===== src/rtl/iir_sm_accumulator.sv =====
// Sign-magnitude Q7.8 saturating accumulator: sums NTERMS product terms per frame and
// delivers one saturated sample over valid/ready. Optional sticky overflow flag: ACC_OVF_STICKY_EN.
module iir_sm_accumulator #(
  parameter int NTERMS = 5,
  parameter int ACC_W  = 20
) (
  input  logic        clk,
  input  logic        rst_n,
  input  logic        termValid,
  output logic        termReady,
  input  logic [15:0] term,
  input  logic        termSub,
  output logic        sumValid,
  input  logic        sumReady,
  output logic [15:0] sum,
  output logic        overflow
`ifdef ACC_OVF_STICKY_EN
  ,
  input  logic        ovfClear,
  output logic        ovfSticky
`endif
);

  localparam int CNT_W = (NTERMS > 1) ? $clog2(NTERMS) : 1;

  typedef enum logic {ACCUM, HOLD} state_t;

  state_t                   state, state_nxt;
  logic [CNT_W-1:0]         count;
  logic signed [ACC_W-1:0]  acc;
  logic signed [ACC_W-1:0]  mag_ext, contrib, final_sum;
  logic [ACC_W-1:0]         final_abs;
  logic                     accept, last, final_neg, sat;
  logic [15:0]              sum_nxt;

  assign accept  = termValid & termReady;
  assign last    = (count == CNT_W'(NTERMS - 1));

  // Magnitude 0 negates to 0, so a negative-zero term is harmless.
  assign mag_ext   = signed'({{(ACC_W-15){1'b0}}, term[14:0]});
  assign contrib   = (term[15] ^ termSub) ? -mag_ext : mag_ext;
  assign final_sum = acc + contrib;

  // Any magnitude bit at or above 2^15 means the result does not fit; this also catches -32768.
  assign final_neg = final_sum[ACC_W-1];
  assign final_abs = final_neg ? unsigned'(-final_sum) : unsigned'(final_sum);
  assign sat       = |final_abs[ACC_W-1:15];
  assign sum_nxt   = sat ? {final_neg, 15'h7FFF} : {final_neg, final_abs[14:0]};

  // NOTE: sequential state uses non-blocking assignments so every register samples pre-edge values.
  always_ff @(posedge clk or negedge rst_n) begin
    if (!rst_n) state <= ACCUM;
    else        state <= state_nxt;
  end

  // NOTE: defaulting every comb output first keeps unlisted paths from inferring latches.
  always_comb begin
    state_nxt = state;
    case (state)
      ACCUM:   if (accept && last)       state_nxt = HOLD;
      HOLD:    if (sumValid && sumReady) state_nxt = ACCUM;
      default: state_nxt = ACCUM;
    endcase
  end

  always_comb begin
    termReady = 1'b0;
    sumValid  = 1'b0;
    case (state)
      ACCUM:   termReady = 1'b1;
      HOLD:    sumValid  = 1'b1;
      default: termReady = 1'b0;
    endcase
  end

  always_ff @(posedge clk or negedge rst_n) begin
    if (!rst_n) begin
      acc      <= '0;
      count    <= '0;
      sum      <= 16'h0000;
      overflow <= 1'b0;
    end else if (accept) begin
      if (last) begin
        acc      <= '0;
        count    <= '0;
        sum      <= sum_nxt;
        overflow <= sat;
      end else begin
        acc   <= final_sum;
        count <= count + CNT_W'(1);
      end
    end
  end

`ifdef ACC_OVF_STICKY_EN
  always_ff @(posedge clk or negedge rst_n) begin
    if (!rst_n)                     ovfSticky <= 1'b0;
    else if (accept && last && sat) ovfSticky <= 1'b1;
    else if (ovfClear)              ovfSticky <= 1'b0;
  end
`endif

endmodule


===== config.mk =====
export PLATFORM = ihp-sg13g2
export DESIGN_NAME = iir_sm_accumulator
export DESIGN_NICKNAME = d
export VERILOG_FILES = /design/src/rtl/iir_sm_accumulator.sv
export SDC_FILE = /design/constraint.sdc
export NUM_CORES = 1
export LEC_CHECK = 0
export ABC_AREA = 1
export BUFFER_PORTS_ARGS = -buffer_cell sg13g2_buf_2
export CORE_AREA = 20 20 163 166
export CTS_BUF_LIST = sg13g2_buf_2
export DETAILED_ROUTE_END_ITERATION = 10
export DIE_AREA = 0 0 183 186
export GPL_ROUTABILITY_DRIVEN = 0
export HOLD_SLACK_MARGIN = 0.1
export PLACE_DENSITY = 0.51
export RECOVER_POWER = 100
export REMOVE_ABC_BUFFERS = 1
export SLEW_MARGIN = 20
export SYNTH_ARGS = -nofsm -noshare
export SYNTH_HDL_FRONTEND = slang
export SYNTH_SLANG_ARGS = --single-unit

===== constraint.sdc =====
create_clock -name clk -period 3.65 [get_ports clk]
set_input_delay 0.9125 -clock clk [delete_from_list [all_inputs] [get_ports clk]]
set_output_delay 0.9125 -clock clk [all_outputs]
set_load 0.02 [all_outputs]

===== ihp-sg13g2_excerpts/config.mk =====
# Some lines of ihp-sg13g2/config.mk
# The design's config.mk overrides what is set with ?=.
export DONT_USE_CELLS += \
sg13g2_lgcp_1 \
sg13g2_sighold \
sg13g2_slgcp_1 \
sg13g2_dfrbp_2
export IO_PLACER_V ?= Metal2
export IO_PLACER_H ?= Metal3
export MIN_ROUTING_LAYER    ?= Metal2
export MAX_ROUTING_LAYER    ?= Metal5

===== ihp-sg13g2_excerpts/tech.lef =====
# Some lines of ihp-sg13g2/lef/sg13g2_tech.lef
LAYER Metal2
  TYPE ROUTING ;
  DIRECTION VERTICAL ;
  PITCH 0.48 ;
  WIDTH 0.20 ;
END Metal2
LAYER Metal3
  TYPE ROUTING ;
  DIRECTION HORIZONTAL ;
  PITCH 0.42 ;
  WIDTH 0.20 ;
END Metal3
LAYER Metal4
  TYPE ROUTING ;
  DIRECTION VERTICAL ;
  PITCH 0.48 ;
  WIDTH 0.20 ;
END Metal4
LAYER Metal5
  TYPE ROUTING ;
  DIRECTION HORIZONTAL ;
  PITCH 0.42 ;
  WIDTH 0.20 ;
END Metal5
# Some lines of ihp-sg13g2/lef/sg13g2_stdcell.lef
SITE CoreSite
  CLASS CORE ;
  SIZE 0.48 BY 3.78 ;
END CoreSite

===== ihp-sg13g2_excerpts/setRC.tcl =====
# Some lines of ihp-sg13g2/setRC.tcl
# Resistance in kohm and capacitance in pF, per um of wire. Final timing uses extracted values instead.
set_layer_rc -layer Metal2 -resistance 2.53519E-03 -capacitance 1.69121E-04
set_layer_rc -layer Metal3 -resistance 1.54329E-03 -capacitance 1.82832E-04
set_layer_rc -layer Metal4 -resistance 6.31424E-04 -capacitance 1.66454E-04
set_layer_rc -layer Metal5 -resistance 6.84051E-04 -capacitance 8.57431E-05
set_wire_rc -signal -resistance 2.07259E-03 -capacitance 1.73072E-04
set_wire_rc -clock -resistance 2.48603E-03 -capacitance 1.44812E-04

===== ihp-sg13g2_excerpts/cells.lib =====
/* Parts of the Liberty data used for synthesis and timing (excerpt, values as in the source). It
   holds, for a selection of cell families, the type with the most total area after synthesis of the
   first run. Some cells of the worst setup path after layout of the first run are included. Some of
   that path's arcs have their delay table, with only the index points near the path's slews and
   loads. The other tables are samples, cut to their first index points. Other cells, attributes and
   tables are omitted. */
/* ihp-sg13g2/lib/sg13g2_stdcell_typ_1p20V_25C.lib */
library (sg13g2_stdcell_typ_1p20V_25C) {
  delay_model : table_lookup;
  capacitive_load_unit (1,pf);
  leakage_power_unit : "1pW";
  time_unit : "1ns";
  voltage_unit : "1V";
  nom_temperature : 25;
  nom_voltage : 1.2;
  operating_conditions (sg13g2_stdcell_typ_1p20V_25C) {
    process : 1;
    temperature : 25;
    voltage : 1.2;
  }
  power_lut_template (POWER_7x7ds1) {
    variable_1 : input_transition_time;
    variable_2 : total_output_net_capacitance;
  }
  lu_table_template (TIMING_DELAY_7x7ds1) {
    variable_1 : input_net_transition;
    variable_2 : total_output_net_capacitance;
  }
  power_lut_template (passive_POWER_7x1ds1) {
    variable_1 : input_transition_time;
  }
  cell (sg13g2_a21oi_2) {
    area : 14.5152;
    pin (Y) {
      direction : "output";
      function : "!((A1*A2)+B1)";
      max_capacitance : 0.6;
      timing () {
        related_pin : "A2";
        timing_sense : negative_unate;
        timing_type : combinational;
        cell_rise (TIMING_DELAY_7x7ds1) {
          index_1 ("0.0186, 0.0966, 0.174");
          index_2 ("0.001, 0.0468, 0.078");
          values ( \
            "0.0509954, 0.185723, 0.276053", \
            "0.0785486, 0.218856, 0.309313", \
            "0.0945351, 0.246691, 0.338073" \
          );
        }
      }
    }
    pin (A1) {
      direction : "input";
      capacitance : 0.00581304;
    }
    pin (A2) {
      direction : "input";
      capacitance : 0.00608028;
    }
    pin (B1) {
      direction : "input";
      capacitance : 0.00564011;
    }
  }
  cell (sg13g2_buf_2) {
    area : 9.072;
    pin (X) {
      direction : "output";
      function : "A";
      max_capacitance : 0.6;
      timing () {
        related_pin : "A";
        timing_sense : positive_unate;
        timing_type : combinational;
        cell_fall (TIMING_DELAY_7x7ds1) {
          index_1 ("0.0186, 0.0966");
          index_2 ("0.001, 0.0468");
          values ( \
            "0.0610477, 0.122568", \
            "0.0973287, 0.160149" \
          );
        }
      }
    }
    pin (A) {
      direction : "input";
      capacitance : 0.00261926;
    }
  }
  cell (sg13g2_dfrbpq_1) {
    area : 48.9888;
    cell_leakage_power : 510.516;
    pin (Q) {
      direction : "output";
      function : "IQ";
      max_capacitance : 0.3;
    }
    pin (CLK) {
      direction : "input";
      capacitance : 0.00276968;
      internal_power () {
        rise_power (passive_POWER_7x1ds1) {
          index_1 ("0.0186, 0.0966, 0.174");
          values ( \
            "0.0110468, 0.0106605, 0.0106869" \
          );
        }
      }
    }
    pin (D) {
      direction : "input";
      capacitance : 0.00141962;
    }
    pin (RESET_B) {
      direction : "input";
      capacitance : 0.00508666;
    }
    ff (IQ,IQN) {
      clear : "RESET_B'";
      clocked_on : "CLK";
      next_state : "D";
    }
  }
  cell (sg13g2_inv_1) {
    area : 5.4432;
    cell_leakage_power : 63.0032;
    pin (Y) {
      direction : "output";
      function : "!(A)";
      max_capacitance : 0.3;
    }
    pin (A) {
      direction : "input";
      capacitance : 0.00286745;
    }
  }
  cell (sg13g2_nand2_1) {
    area : 7.2576;
    cell_leakage_power : 81.2456;
    pin (Y) {
      direction : "output";
      function : "!(A*B)";
      max_capacitance : 0.3;
      internal_power () {
        related_pin : "B";
        rise_power (POWER_7x7ds1) {
          index_1 ("0.0186, 0.0966, 0.174");
          index_2 ("0.001, 0.0234");
          values ( \
            "0.00191815, 0.00206323", \
            "0.00176814, 0.00192937", \
            "0.00188254, 0.00186873" \
          );
        }
      }
    }
    pin (A) {
      direction : "input";
      capacitance : 0.00288593;
    }
    pin (B) {
      direction : "input";
      capacitance : 0.00297812;
    }
  }
  cell (sg13g2_nand2_2) {
    area : 10.8864;
    pin (Y) {
      direction : "output";
      function : "!(A*B)";
      max_capacitance : 0.6;
      timing () {
        related_pin : "A";
        timing_sense : negative_unate;
        timing_type : combinational;
        cell_rise (TIMING_DELAY_7x7ds1) {
          index_1 ("0.0186, 0.0966, 0.174");
          index_2 ("0.001, 0.0468");
          values ( \
            "0.0204448, 0.0866931", \
            "0.0389719, 0.129352", \
            "0.0479238, 0.162963" \
          );
        }
      }
    }
    pin (A) {
      direction : "input";
      capacitance : 0.00559162;
    }
    pin (B) {
      direction : "input";
      capacitance : 0.00571313;
    }
  }
  cell (sg13g2_o21ai_1) {
    area : 9.072;
    pin (Y) {
      direction : "output";
      function : "!((A1+A2)*B1)";
      max_capacitance : 0.3;
      timing () {
        related_pin : "A1";
        timing_sense : negative_unate;
        timing_type : combinational;
        cell_rise (TIMING_DELAY_7x7ds1) {
          index_1 ("0.0186, 0.0966, 0.174, 0.3294");
          index_2 ("0.001, 0.0234");
          values ( \
            "0.0668415, 0.223627", \
            "0.0953483, 0.256032", \
            "0.113884, 0.283765", \
            "0.14018, 0.334521" \
          );
        }
      }
    }
    pin (A1) {
      direction : "input";
      capacitance : 0.00337155;
    }
    pin (A2) {
      direction : "input";
      capacitance : 0.0033406;
    }
    pin (B1) {
      direction : "input";
      capacitance : 0.00320963;
    }
  }
  cell (sg13g2_xnor2_1) {
    area : 14.5152;
    pin (Y) {
      direction : "output";
      function : "!(A^B)";
      max_capacitance : 0.3;
      timing () {
        related_pin : "B";
        timing_sense : non_unate;
        timing_type : combinational;
        cell_rise (TIMING_DELAY_7x7ds1) {
          index_1 ("0.0186, 0.0966");
          index_2 ("0.001, 0.0234, 0.039");
          values ( \
            "0.04714, 0.18021, 0.270233", \
            "0.0754391, 0.216223, 0.306536" \
          );
        }
      }
    }
    pin (A) {
      direction : "input";
      capacitance : 0.00562179;
    }
    pin (B) {
      direction : "input";
      capacitance : 0.00508831;
    }
  }
}

The excerpt's cells in the synthesized netlist of the first run
{ "synth_cell_usage": {"columns": ["lib_cell", "n", "area_um2"], "rows": [
  ["dfrbpq_1", 41, 2008.5],
  ["nand2_1", 140, 1016.1],
  ["inv_1", 74, 402.8],
  ["xnor2_1", 24, 348.4],
  ["nand2_2", 28, 304.8],
  ["o21ai_1", 33, 299.4],
  ["a21oi_2", 11, 159.7],
  ["buf_2", 3, 27.2],
  ["other types (18)", 139, 1398.9],
  ["all cells", 493, 5965.7]
]} }

Worst setup path after layout of the first run, arc by arc
Loads are pin plus wire capacitance. Wire resistance can move a delay away from a plain table lookup.
{ "layout_path_start": {"kind": "input -> register", "port_arrival_ns": 0.9125} }
{ "layout_path_arcs": {"columns": ["lib_cell", "arc", "edge_in_out", "wire_delay_in_ns", "in_slew_ns", "fanout", "output_load_pF", "arc_delay_ns", "out_arrival_ns"], "rows": [
  ["buf_2", "A -> X", "fall -> fall", 0.0000, 0.0001, 6, 0.0297, 0.0904, 1.0030],
  ["nor2_2", "B -> Y", "fall -> rise", 0.0005, 0.0568, 3, 0.0123, 0.0788, 1.0824],
  ["nand4_1", "A -> Y", "rise -> fall", 0.0002, 0.0714, 2, 0.0107, 0.1542, 1.2367],
  ["nor3_2", "B -> Y", "fall -> rise", 0.0001, 0.1511, 3, 0.0179, 0.1796, 1.4165],
  ["nand3b_1", "C -> Y", "rise -> fall", 0.0004, 0.1516, 2, 0.0091, 0.1507, 1.5675],
  ["o21ai_1", "A1 -> Y", "fall -> rise", 0.0001, 0.1055, 2, 0.0122, 0.1779, 1.7456],
  ["nand2_2", "B -> Y", "rise -> fall", 0.0001, 0.1531, 2, 0.0079, 0.0861, 1.8318],
  ["o21ai_1", "A1 -> Y", "fall -> rise", 0.0001, 0.0491, 2, 0.0067, 0.1184, 1.9504],
  ["buf_1", "A -> X", "rise -> rise", 0.0001, 0.1007, 1, 0.0068, 0.1012, 2.0516],
  ["xnor2_1", "B -> Y", "rise -> rise", 0.0001, 0.0391, 2, 0.0092, 0.1042, 2.1560],
  ["xor2_1", "B -> X", "rise -> rise", 0.0000, 0.1040, 2, 0.0112, 0.1675, 2.3235],
  ["nand3_1", "C -> Y", "rise -> fall", 0.0001, 0.1180, 2, 0.0104, 0.1475, 2.4711],
  ["[3 not listed]", null, null, null, null, null, null, null, null],
  ["nand3_1", "A -> Y", "rise -> fall", 0.0001, 0.0416, 1, 0.0065, 0.0856, 2.7110],
  ["nand2_2", "A -> Y", "fall -> rise", 0.0001, 0.0862, 3, 0.0139, 0.0611, 2.7721],
  ["nand3_1", "A -> Y", "rise -> fall", 0.0001, 0.0486, 3, 0.0141, 0.1359, 2.9081],
  ["nand2_2", "A -> Y", "fall -> rise", 0.0001, 0.1424, 2, 0.0105, 0.0660, 2.9743],
  ["nand2_2", "A -> Y", "rise -> fall", 0.0001, 0.0518, 1, 0.0061, 0.0488, 3.0232],
  ["nand2_2", "B -> Y", "fall -> rise", 0.0000, 0.0440, 2, 0.0165, 0.0568, 3.0800],
  ["buf_8", "A -> X", "rise -> rise", 0.0002, 0.0555, 8, 0.0554, 0.0945, 3.1747],
  ["buf_1", "A -> X", "rise -> rise", 0.0020, 0.0408, 4, 0.0184, 0.1103, 3.2870],
  ["nand2_1", "A -> Y", "rise -> fall", 0.0001, 0.0827, 1, 0.0038, 0.0626, 3.3498],
  ["nand2_1", "A -> Y", "fall -> rise", 0.0000, 0.0447, 1, 0.0045, 0.0409, 3.3908],
  ["nand2_1", "A -> Y", "rise -> fall", 0.0000, 0.0326, 1, 0.0073, 0.0616, 3.4524],
  ["a21oi_2", "A2 -> Y", "fall -> rise", 0.0001, 0.0536, 1, 0.0022, 0.0669, 3.5194]
]} }
{ "layout_capture": {"t_arrival_ns": 3.5194, "t_required_ns": 3.7965, "setup_slack_ns": 0.2771} }

==> results.yml, run 1 <==
synthesis:
  yosysTopAreaCell: "dfrbpq_1"
  synth-main-ff-cell: "dfrbpq_1"
  syn_area_per_cell_um2: 12.1
  synthTopCellsByArea: "dfrbpq_1, nand2_1, inv_1"
  yosys_warnings: 1
  synth_area_um2: 5970
  synthCells: 493
  synthTopCellsByCount: "nand2_1, inv_1, dfrbpq_1, nand3_1, nor2_1"
  yosysSeqAreaShare_pct: 33.7
  synth_cell_types: 26
  ys_seq_elements: 41
  yosysMostFrequentCell: "nand2_1"
  synthDominantCellAreaShare_pct: 33.7
timing:
  worst_slew_pin_slew_ps: 283
  slew_headroom_pct: 88.7
  fin_crit_sh_pct: 92.4
  setup_ws_ps: 277
  holdWs_ps: 306
  setup_viol: 0
  hold_viol_final: 0
  finalCriticalPeriod_ps: 3370
  fmax_mhz: 296
  fin_setup_tns_ps: 0
  drv_fanout: 0
  rsz0062_at_grt: "true"
  final_max_slew_viol_count: 0
  skew_ps: 12.2
layout:
  n_fill_cell: 1405
  drive_gt1_share_pct: 14.3
  areaGrowthSynthToFinish_pct: 11.1
  final_util_pct: 33.3
  fin_area_um2: 6630
  antenna_cells: 0
  final_nets: 604
critical_path:
  r2r_cells: 29
  cp_max_fo: 8
  crit_buf_inv: 4
  cp_data_arrival_time_ps: 3520
  reg2reg_slack_ps: 1240
  critPathMaxStageDelay_ps: 180
  path_class: "in2reg"
  cp_common_cell: "nand2_2"
  cp.required_ps: 3800
  startpoint: "term[0]"
  cp_top_family: "simple AND/OR/NAND/NOR gates"
  startpoint_type: "input pin"
  worst_r2r_endpoint: "sum[5]"
  r2r_start: "acc[1]"
  endpoint_kind: "register"
  crit_slowest_cell: "nor3_2"
floorplan:
  die_h_um: 186
  core_um2: 19900
  boundaryPins: 40
  die_width_um: 183
  start_util_pct: 29.9
  taps: 0
  row_count: 37
  dieArea_um2: 34000
clocking:
  clk_pin_slew_worst_paths_ps: 70
  cts_buffer_depth: 2
  numCtsBuffers: 9
  cts-root-buf: "buf_2"
  cts_tree: "built"
  htreeDepth: 3
  cts.sinks: 41
  clock_latency_ps: 270
worst_hold_path:
  hold_depth: 2
  hold_class: "reg2reg"
  hp-start: "acc[5]"
  min_to: "acc[5]"
drt:
  initialDrtViolationCount: 120
  routed_wirelength_um: 11600
  vias_per_cell: 5.22
  first_pass_iters: 4
  postRouteAntennaNets: 0
  drcViolationCount: 0
  wl_per_cell_um: 19.8
  num_vias: 3069
placed_design:
  dp_slack_ps: -132
  post-dp-hpwl_um: 9420
  dpl_cell_area_um2: 6400
  io_buffers: 39
grt:
  antenna_found_initial: 0
  gr-usage-metal4_pct: 0.175
  busiest_layer: "Metal2"
  grt_start_max_net_pins: 9
  gr-total-overflow: 0
  grt_pass1_wl_um: 19000
  metal2_usage_pct: 12.5
  grt_use_total_pct: 4.88
  grtUsagemetal3_pct: 7.49
  grt_pass1_vias: 3158
power:
  p_seq_share_pct: 37.3
  ir_drop_mv: 10.7
  p_int_uw: 1520
  power_leakage_uw: 0.847
  swShare_pct: 41.0
  switchingPower_uw: 1050
  p_per_area_nw_per_um2: 388
  combPwrFrac_pct: 56.2
  pwr-share-clk_pct: 6.5
run:
  drv_cap: 0
status:
  status: "finished clean"
-- state kept, by name, indices dropped and copies added, names as in the netlist --
register / count
acc: 20
count: 3
overflow: 1
state: 1
sum: 16
-- power by group through the flow --
stage	clock network, uW	logic [uW]	registers (uW)
after floorplan	0	972	1010
after global placement	0	1430	972
after detailed placement	0	1440	975
after CTS	177	1450	961
after global routing	195	1660	975
final	167	1450	958
-- worst register-to-register path, delay by kind of cell (launching register included) --
family / cells / stage delay [ps]
AO/OA/AOI/OAI: 2 / 190
buffers and inverters: 4 / 280
flip-flops: 1 / 210
AND/OR/NAND/NOR: 23 / 1630
-- placed cells by master, fill, tap and decap left out --
| cell | n |
|---|---|
| nand2_1 | 141 |
| inv_1 | 81 |
| buf_1 | 67 |
| nand3_1 | 41 |
| dfrbpq_1 | 41 |
| nor2_1 | 36 |
| o21ai_1 | 33 |
| buf_2 | 29 |
| nand2_2 | 27 |
| xnor2_1 | 24 |
| a21oi_1 | 16 |
| a21oi_2 | 10 |
| nor2_2 | 8 |
| xor2_1 | 7 |
| nand2b_1 | 5 |
| buf_8 | 5 |
| nor2b_1 | 4 |
| nand3b_1 | 3 |
| a21o_1 | 2 |
| nand4_1 | 1 |
| nor3_2 | 1 |
| or2_1 | 1 |
| and2_1 | 1 |
| and2_2 | 1 |
| inv_2 | 1 |
| nor2b_2 | 1 |
| buf_4 | 1 |
-- cell type report --
cell class	instances	area (um^2)	share of cell area, %
clock inverter	7	38.1	0.575
multi-input combinational	363	3290	49.6
inverter	75	410	6.18
sequential	41	2010	30.3
timing repair buffer	93	800	12.1
clock buffer	9	81.6	1.23
-- kinds of logic (layout without fill, tap and decap cells) --
family                 count (synthesis)  in the layout  share of synthesized area [%]
flip-flops                            41             41                           33.7
buffers and inverters                 89            184                           11.0
XOR/XNOR                              31             31                           7.54
AO/OA/AOI/OAI                         61             61                           10.4
AND/OR/NAND/NOR                      271            271                           37.3
-- metal layers --
metal | routed length, um | up-vias
Metal5 | 36 | -
Metal4 | 291 | 3
Metal3 | 4900 | 38
Metal2 | 6390 | 1290
Metal1 | - | 1738
-- worst max path at each step --
stage | endpoint | slack (ps) | depth (start not counted)
after floorplan | sum[0] | -100 | 27
after global placement | sum[4] | -90 | 25
after detailed placement | sum[4] | -130 | 25
after CTS | sum[4] | 140 | 25
after global routing | sum[8] | -0.1 | 33
final | sum[8] | 280 | 27
-- per-stage QoR --
step | power (uW) | std cells
after CTS | 2590 | 575
final | 2570 | 588
after detailed placement | 2420 | 559
after global placement | 2400 | 559
after global routing | 2830 | 588
after floorplan | 1980 | 479
-- timing repair --
action                                  in CTS  in global routing
setup buffers                                0                 13
gates resized for setup                      0                  7
hold buffers                                 0                  0
endpoints found under the setup margin       0                 16
No activity file was read; power rests on OpenSTA's default activity.
==> inputs of run 2 (changes only) <==
Settings changed: RECOVER_POWER 100 to default.
==> run 2 against run 1 <==
  * Maximum frequency rose by 0.19%
  * Core utilization up 0.23 points
  * Largest power group unchanged
  * Critical path depth unchanged
  * Via count fell by 0.20%
  * Critical endpoint unchanged
  * Largest cell class unchanged
  * Sequential share of layout area fell by 0.21 points
==> results.yml, run 2 (same netlist as run 1, synthesis figures left out) <==
floorplan:
  boundaryPins: 40
  die_width_um: 183
  dieArea_um2: 34000
  row_count: 37
  taps: 0
  die_h_um: 186
  start_util_pct: 29.9
  core_um2: 19900
drt:
  vias_per_cell: 5.21
  num_vias: 3063
  postRouteAntennaNets: 0
  routed_wirelength_um: 11600
  wirelength_metal2_um: 6410
  wl_metal4_um: 257
  wl_metal3_um: 4930
  drcViolationCount: 0
  wl_per_cell_um: 19.7
  initialDrtViolationCount: 121
  first_pass_iters: 4
power:
  p_per_area_nw_per_um2: 388
  ir_drop_mv: 10.7
  power_leakage_uw: 0.846
  p_total_uw: 2590
critical_path:
  cp.required_ps: 3800
  critPathMaxStageDelay_ps: 180
  endpoint_kind: "register"
  cp_top_family: "simple AND/OR/NAND/NOR gates"
  cp_common_cell: "nand2_2"
  startpoint_type: "input pin"
  cp_max_fo: 8
  cp_data_arrival_time_ps: 3520
  startpoint: "term[0]"
  crit_slowest_cell: "nor3_2"
  path_class: "in2reg"
  crit_buf_inv: 4
  r2r_start: "acc[2]"
timing:
  final_max_slew_viol_count: 0
  rsz0062_at_grt: "true"
  fmax_mhz: 297
  setup_viol: 0
  fin_setup_tns_ps: 0
  slew_headroom_pct: 88.9
  worst_slew_pin_slew_ps: 279
  hold_viol_final: 0
  skew_ps: 14.5
  finalCriticalPeriod_ps: 3370
  holdWs_ps: 306
  fin_crit_sh_pct: 92.2
  drv_fanout: 0
layout:
  drive_gt1_share_pct: 18.0
  multi_input_area_um2: 3300
  layout_commonest_cell: "nand2_1"
  largest_reg_flops: 20
  antenna_cells: 0
  areaGrowthSynthToFinish_pct: 11.9
  reg_top3: "acc x20, sum x16, count x3"
  ff_latch_area_um2: 2010
  layoutNonFillerInstCount: 588
  fin_area_um2: 6680
  final_nets: 604
  n_fill_cell: 1399
  layout_common_cells: "nand2_1, inv_1, buf_2"
  largest-register: "acc"
run:
  drv_cap: 0
clocking:
  htreeDepth: 3
  clock_latency_ps: 280
  cts.sinks: 41
  cts_buffer_depth: 2
  clk_pin_slew_worst_paths_ps: 70
  ctsHoldBuffers: 0
  cts_tree: "built"
  numCtsBuffers: 9
  cts-root-buf: "buf_2"
placed_design:
  io_buffers: 39
  dpl_cell_area_um2: 6400
  post-dp-hpwl_um: 9420
  dp_cells: 559
grt:
  busiest_layer: "Metal2"
  grt_pass1_wl_um: 19000
  antenna_found_initial: 0
  metal2_usage_pct: 12.5
  grtUsagemetal3_pct: 7.49
  grt_start_max_net_pins: 9
  grt_pass1_vias: 3158
  gr-total-overflow: 0
  gr-usage-metal4_pct: 0.175
  grt_use_total_pct: 4.88
status:
  status: "finished clean"
worst_hold_path:
  hold_class: "reg2reg"
  hp-start: "acc[5]"
[run 2: cell count changes in the layout (fill, tap and decap cells not counted)]
cell,delta
nand2_1,-1
buf_1,-20
buf_2,+20
nand2_2,+1
a21oi_1,-1
a21oi_2,+1
[run 2: through the flow]
step	worst slack, ps	util (%)
final	284	33.5
after global routing	-0.136	33.5
after CTS	142	32.7
after detailed placement	-132	32.1
after global placement	-86.4	32.1
after floorplan	-100	-
[run 2: final timing paths]
check	slack, ps	cells after the start	end
min in group asynchronous	860	1	count[2]
setup / recovery	280	27	sum[8]
max in group asynchronous	2220	3	acc[8]
hold reg to reg	310	2	acc[5]
setup reg to reg	1240	30	sum[8]
hold / removal	310	2	acc[5]
[run 2: where the power goes]
| part | internal, uW | total [uW] | switching, uW |
|---|---|---|---|
| clock | 54.6 | 168 | 113 |
| combinational | 594 | 1470 | 871 |
| sequential | 886 | 958 | 72.5 |
| total | 1530 | 2590 | 1060 |
[run 2: per-layer routing]
metal / vias to the layer above / share of wire [%]
Metal3: 37 / 42
Metal4: 0 / 2.2
Metal2: 1288 / 55
Metal5: - / 0
Metal1: 1738 / -
[run 2: cell type report]
cell class | instances | share of cell area [%]
timing repair buffer | 93 | 12.5
multi-input combinational | 363 | 49.4
clock inverter | 7 | 0.571
inverter | 75 | 6.14
clock buffer | 9 | 1.22
sequential | 41 | 30.1
[run 2: worst reg2reg max path: cells and delay by family, from the launching register on]
kind / cells / stage delay [ps]
buffers and inverters: 3 / 240
AND/OR/NAND/NOR: 26 / 1750
flip-flops: 1 / 220
AO/OA/AOI/OAI: 1 / 70
[run 2: repair_timing]
item,4_1_cts,5_1_grt
setup endpoints to repair,0,16
resized for setup,0,7
setup buffers,0,13
==> inputs of run 3 (changes only) <==
Settings changed: PLACE_DENSITY 0.51 to default, PLACE_DENSITY_LB_ADDON from default to 0.3.
==> run 3 against run 2 <==
  * Hold slack improved by 1.2 ps
  * Critical endpoint is now sum[13]
  * Die area did not move
  * Largest cell class unchanged
  * Setup slack improved by 6.2 ps
==> results.yml, run 3 (same netlist as run 1, synthesis figures left out) <==
grt:
  grt_pass1_vias: 3108
  grt_use_total_pct: 4.86
  antenna_found_initial: 0
  grt_pass1_wl_um: 18900
  gr-total-overflow: 0
  grt_start_max_net_pins: 9
power:
  pwr-share-clk_pct: 6.4
  swShare_pct: 40.7
  p_per_area_nw_per_um2: 389
  ir_drop_mv: 5.89
  switchingPower_uw: 1060
  p_total_uw: 2620
  p_seq_share_pct: 36.7
  p_int_uw: 1550
  power_leakage_uw: 0.847
  combPwrFrac_pct: 56.9
layout:
  layout_common_cells: "nand2_1, inv_1, buf_2"
  n_fill_cell: 1375
  drive_gt1_share_pct: 18.2
  largest-register: "acc"
  largest_reg_flops: 20
  layout_commonest_cell: "nand2_1"
  antenna_cells: 0
  reg_top3: "acc x20, sum x16, count x3"
  fin_area_um2: 6740
  final_nets: 605
  areaGrowthSynthToFinish_pct: 12.9
timing:
  finalCriticalPeriod_ps: 3360
  final_max_slew_viol_count: 0
  setup_ws_ps: 290
  drv_fanout: 0
  skew_ps: 12.2
  hold_viol_final: 0
  fmax_mhz: 298
  worst_slew_pin_slew_ps: 400
  setup_viol: 0
  fin_crit_sh_pct: 92.1
  slew_headroom_pct: 84.1
  holdWs_ps: 307
drt:
  routed_wirelength_um: 11800
  drcViolationCount: 0
  initialDrtViolationCount: 119
  wl_per_cell_um: 20.0
  postRouteAntennaNets: 0
  num_vias: 3119
  first_pass_iters: 4
  vias_per_cell: 5.30
placed_design:
  post-dp-hpwl_um: 9660
  dpl_cell_area_um2: 6570
  io_buffers: 39
  dp_slack_ps: 7.54
run:
  drv_cap: 0
clocking:
  cts_buffer_depth: 2
  clk_pin_slew_worst_paths_ps: 70
  ctsHoldBuffers: 0
  htreeDepth: 3
  clock_latency_ps: 270
  numCtsBuffers: 9
  cts.sinks: 41
  cts_tree: "built"
  cts-root-buf: "buf_2"
floorplan:
  boundaryPins: 40
  start_util_pct: 29.9
  die_width_um: 183
  die_h_um: 186
  taps: 0
  core_um2: 19900
  dieArea_um2: 34000
  row_count: 37
worst_hold_path:
  hold_class: "reg2reg"
critical_path:
  cp_top_family: "simple AND/OR/NAND/NOR gates"
  crit_buf_inv: 5
  crit_slowest_cell: "o21ai_1"
  cp_max_fo: 8
  critPathMaxStageDelay_ps: 180
  path_class: "in2reg"
  cp.required_ps: 3800
  startpoint_type: "input pin"
  cp_common_cell: "nand2_2"
  cp_data_arrival_time_ps: 3510
  endpoint_kind: "register"
status:
  status: "finished clean"
-- run 3: cell count changes in the layout (fill, tap and decap cells not counted) --
cell | previous run | this run
and2_2 | 1 | 0
buf_8 | 5 | 6
buf_16 | 0 | 1
buf_1 | 47 | 46
and2_1 | 1 | 2
-- run 3: repair_timing --
action	in CTS	in global routing
hold endpoints to repair	0	0
setup endpoints to repair	0	10
setup buffers	0	5
gates resized for setup	0	0
-- run 3: final timing paths --
path | startpoint | slack (ps) | to | cells past startpoint
max | term[0] | 290 | sum[13] | 31
min | acc[9] | 310 | acc[9] | 2
max reg2reg | acc[0] | 1240 | sum[13] | 30
min reg2reg | acc[9] | 310 | acc[9] | 2
max in group asynchronous | rst_n | 2230 | overflow | 3
min in group asynchronous | rst_n | 830 | acc[14] | 1
-- run 3: layer usage --
metal	vias to the layer above	global-route usage, %	wire, um
Metal5	-	0	0
Metal4	0	0	275
Metal3	57	7.83	5150
Metal2	1324	12.2	6370
Metal1	1738	-	-
-- run 3: area by class of cell --
| class | instances | area (um^2) | area share [%] |
|---|---|---|---|
| multi-input combinational | 363 | 3300 | 49.0 |
| inverter | 75 | 410 | 6.09 |
| sequential | 41 | 2010 | 29.8 |
| clock inverter | 7 | 38.1 | 0.566 |
| timing repair buffer | 94 | 898 | 13.3 |
| clock buffer | 9 | 81.6 | 1.21 |
-- run 3: stage by stage --
stage                     utilization (%)  TNS, ps  instances
final                                33.8        0        589
after detailed placement             33.0        0        568
after CTS                            33.6        0        584
after global routing                 33.8    -7.05        589
after global placement               33.0        0        568
after floorplan                         -    -1440        479
-- run 3: power by group through the flow --
stage          logic [uW]  clock network [uW]  registers, uW
6_report             1490                 166            962
5_1_grt              1680                 190            977
4_1_cts              1490                 173            965
3_5_place_dp         1490                   0            976
3_3_place_gp         1460                   0            972
2_1_floorplan         972                   0           1010
-- run 3: worst register-to-register path: cells and delay by family (launching register included) --
kind                   cells  stage delay [ps]
AND/OR/NAND/NOR           24             1640
AO/OA/AOI/OAI              2              140
flip-flops                 1              220
buffers and inverters      4              300
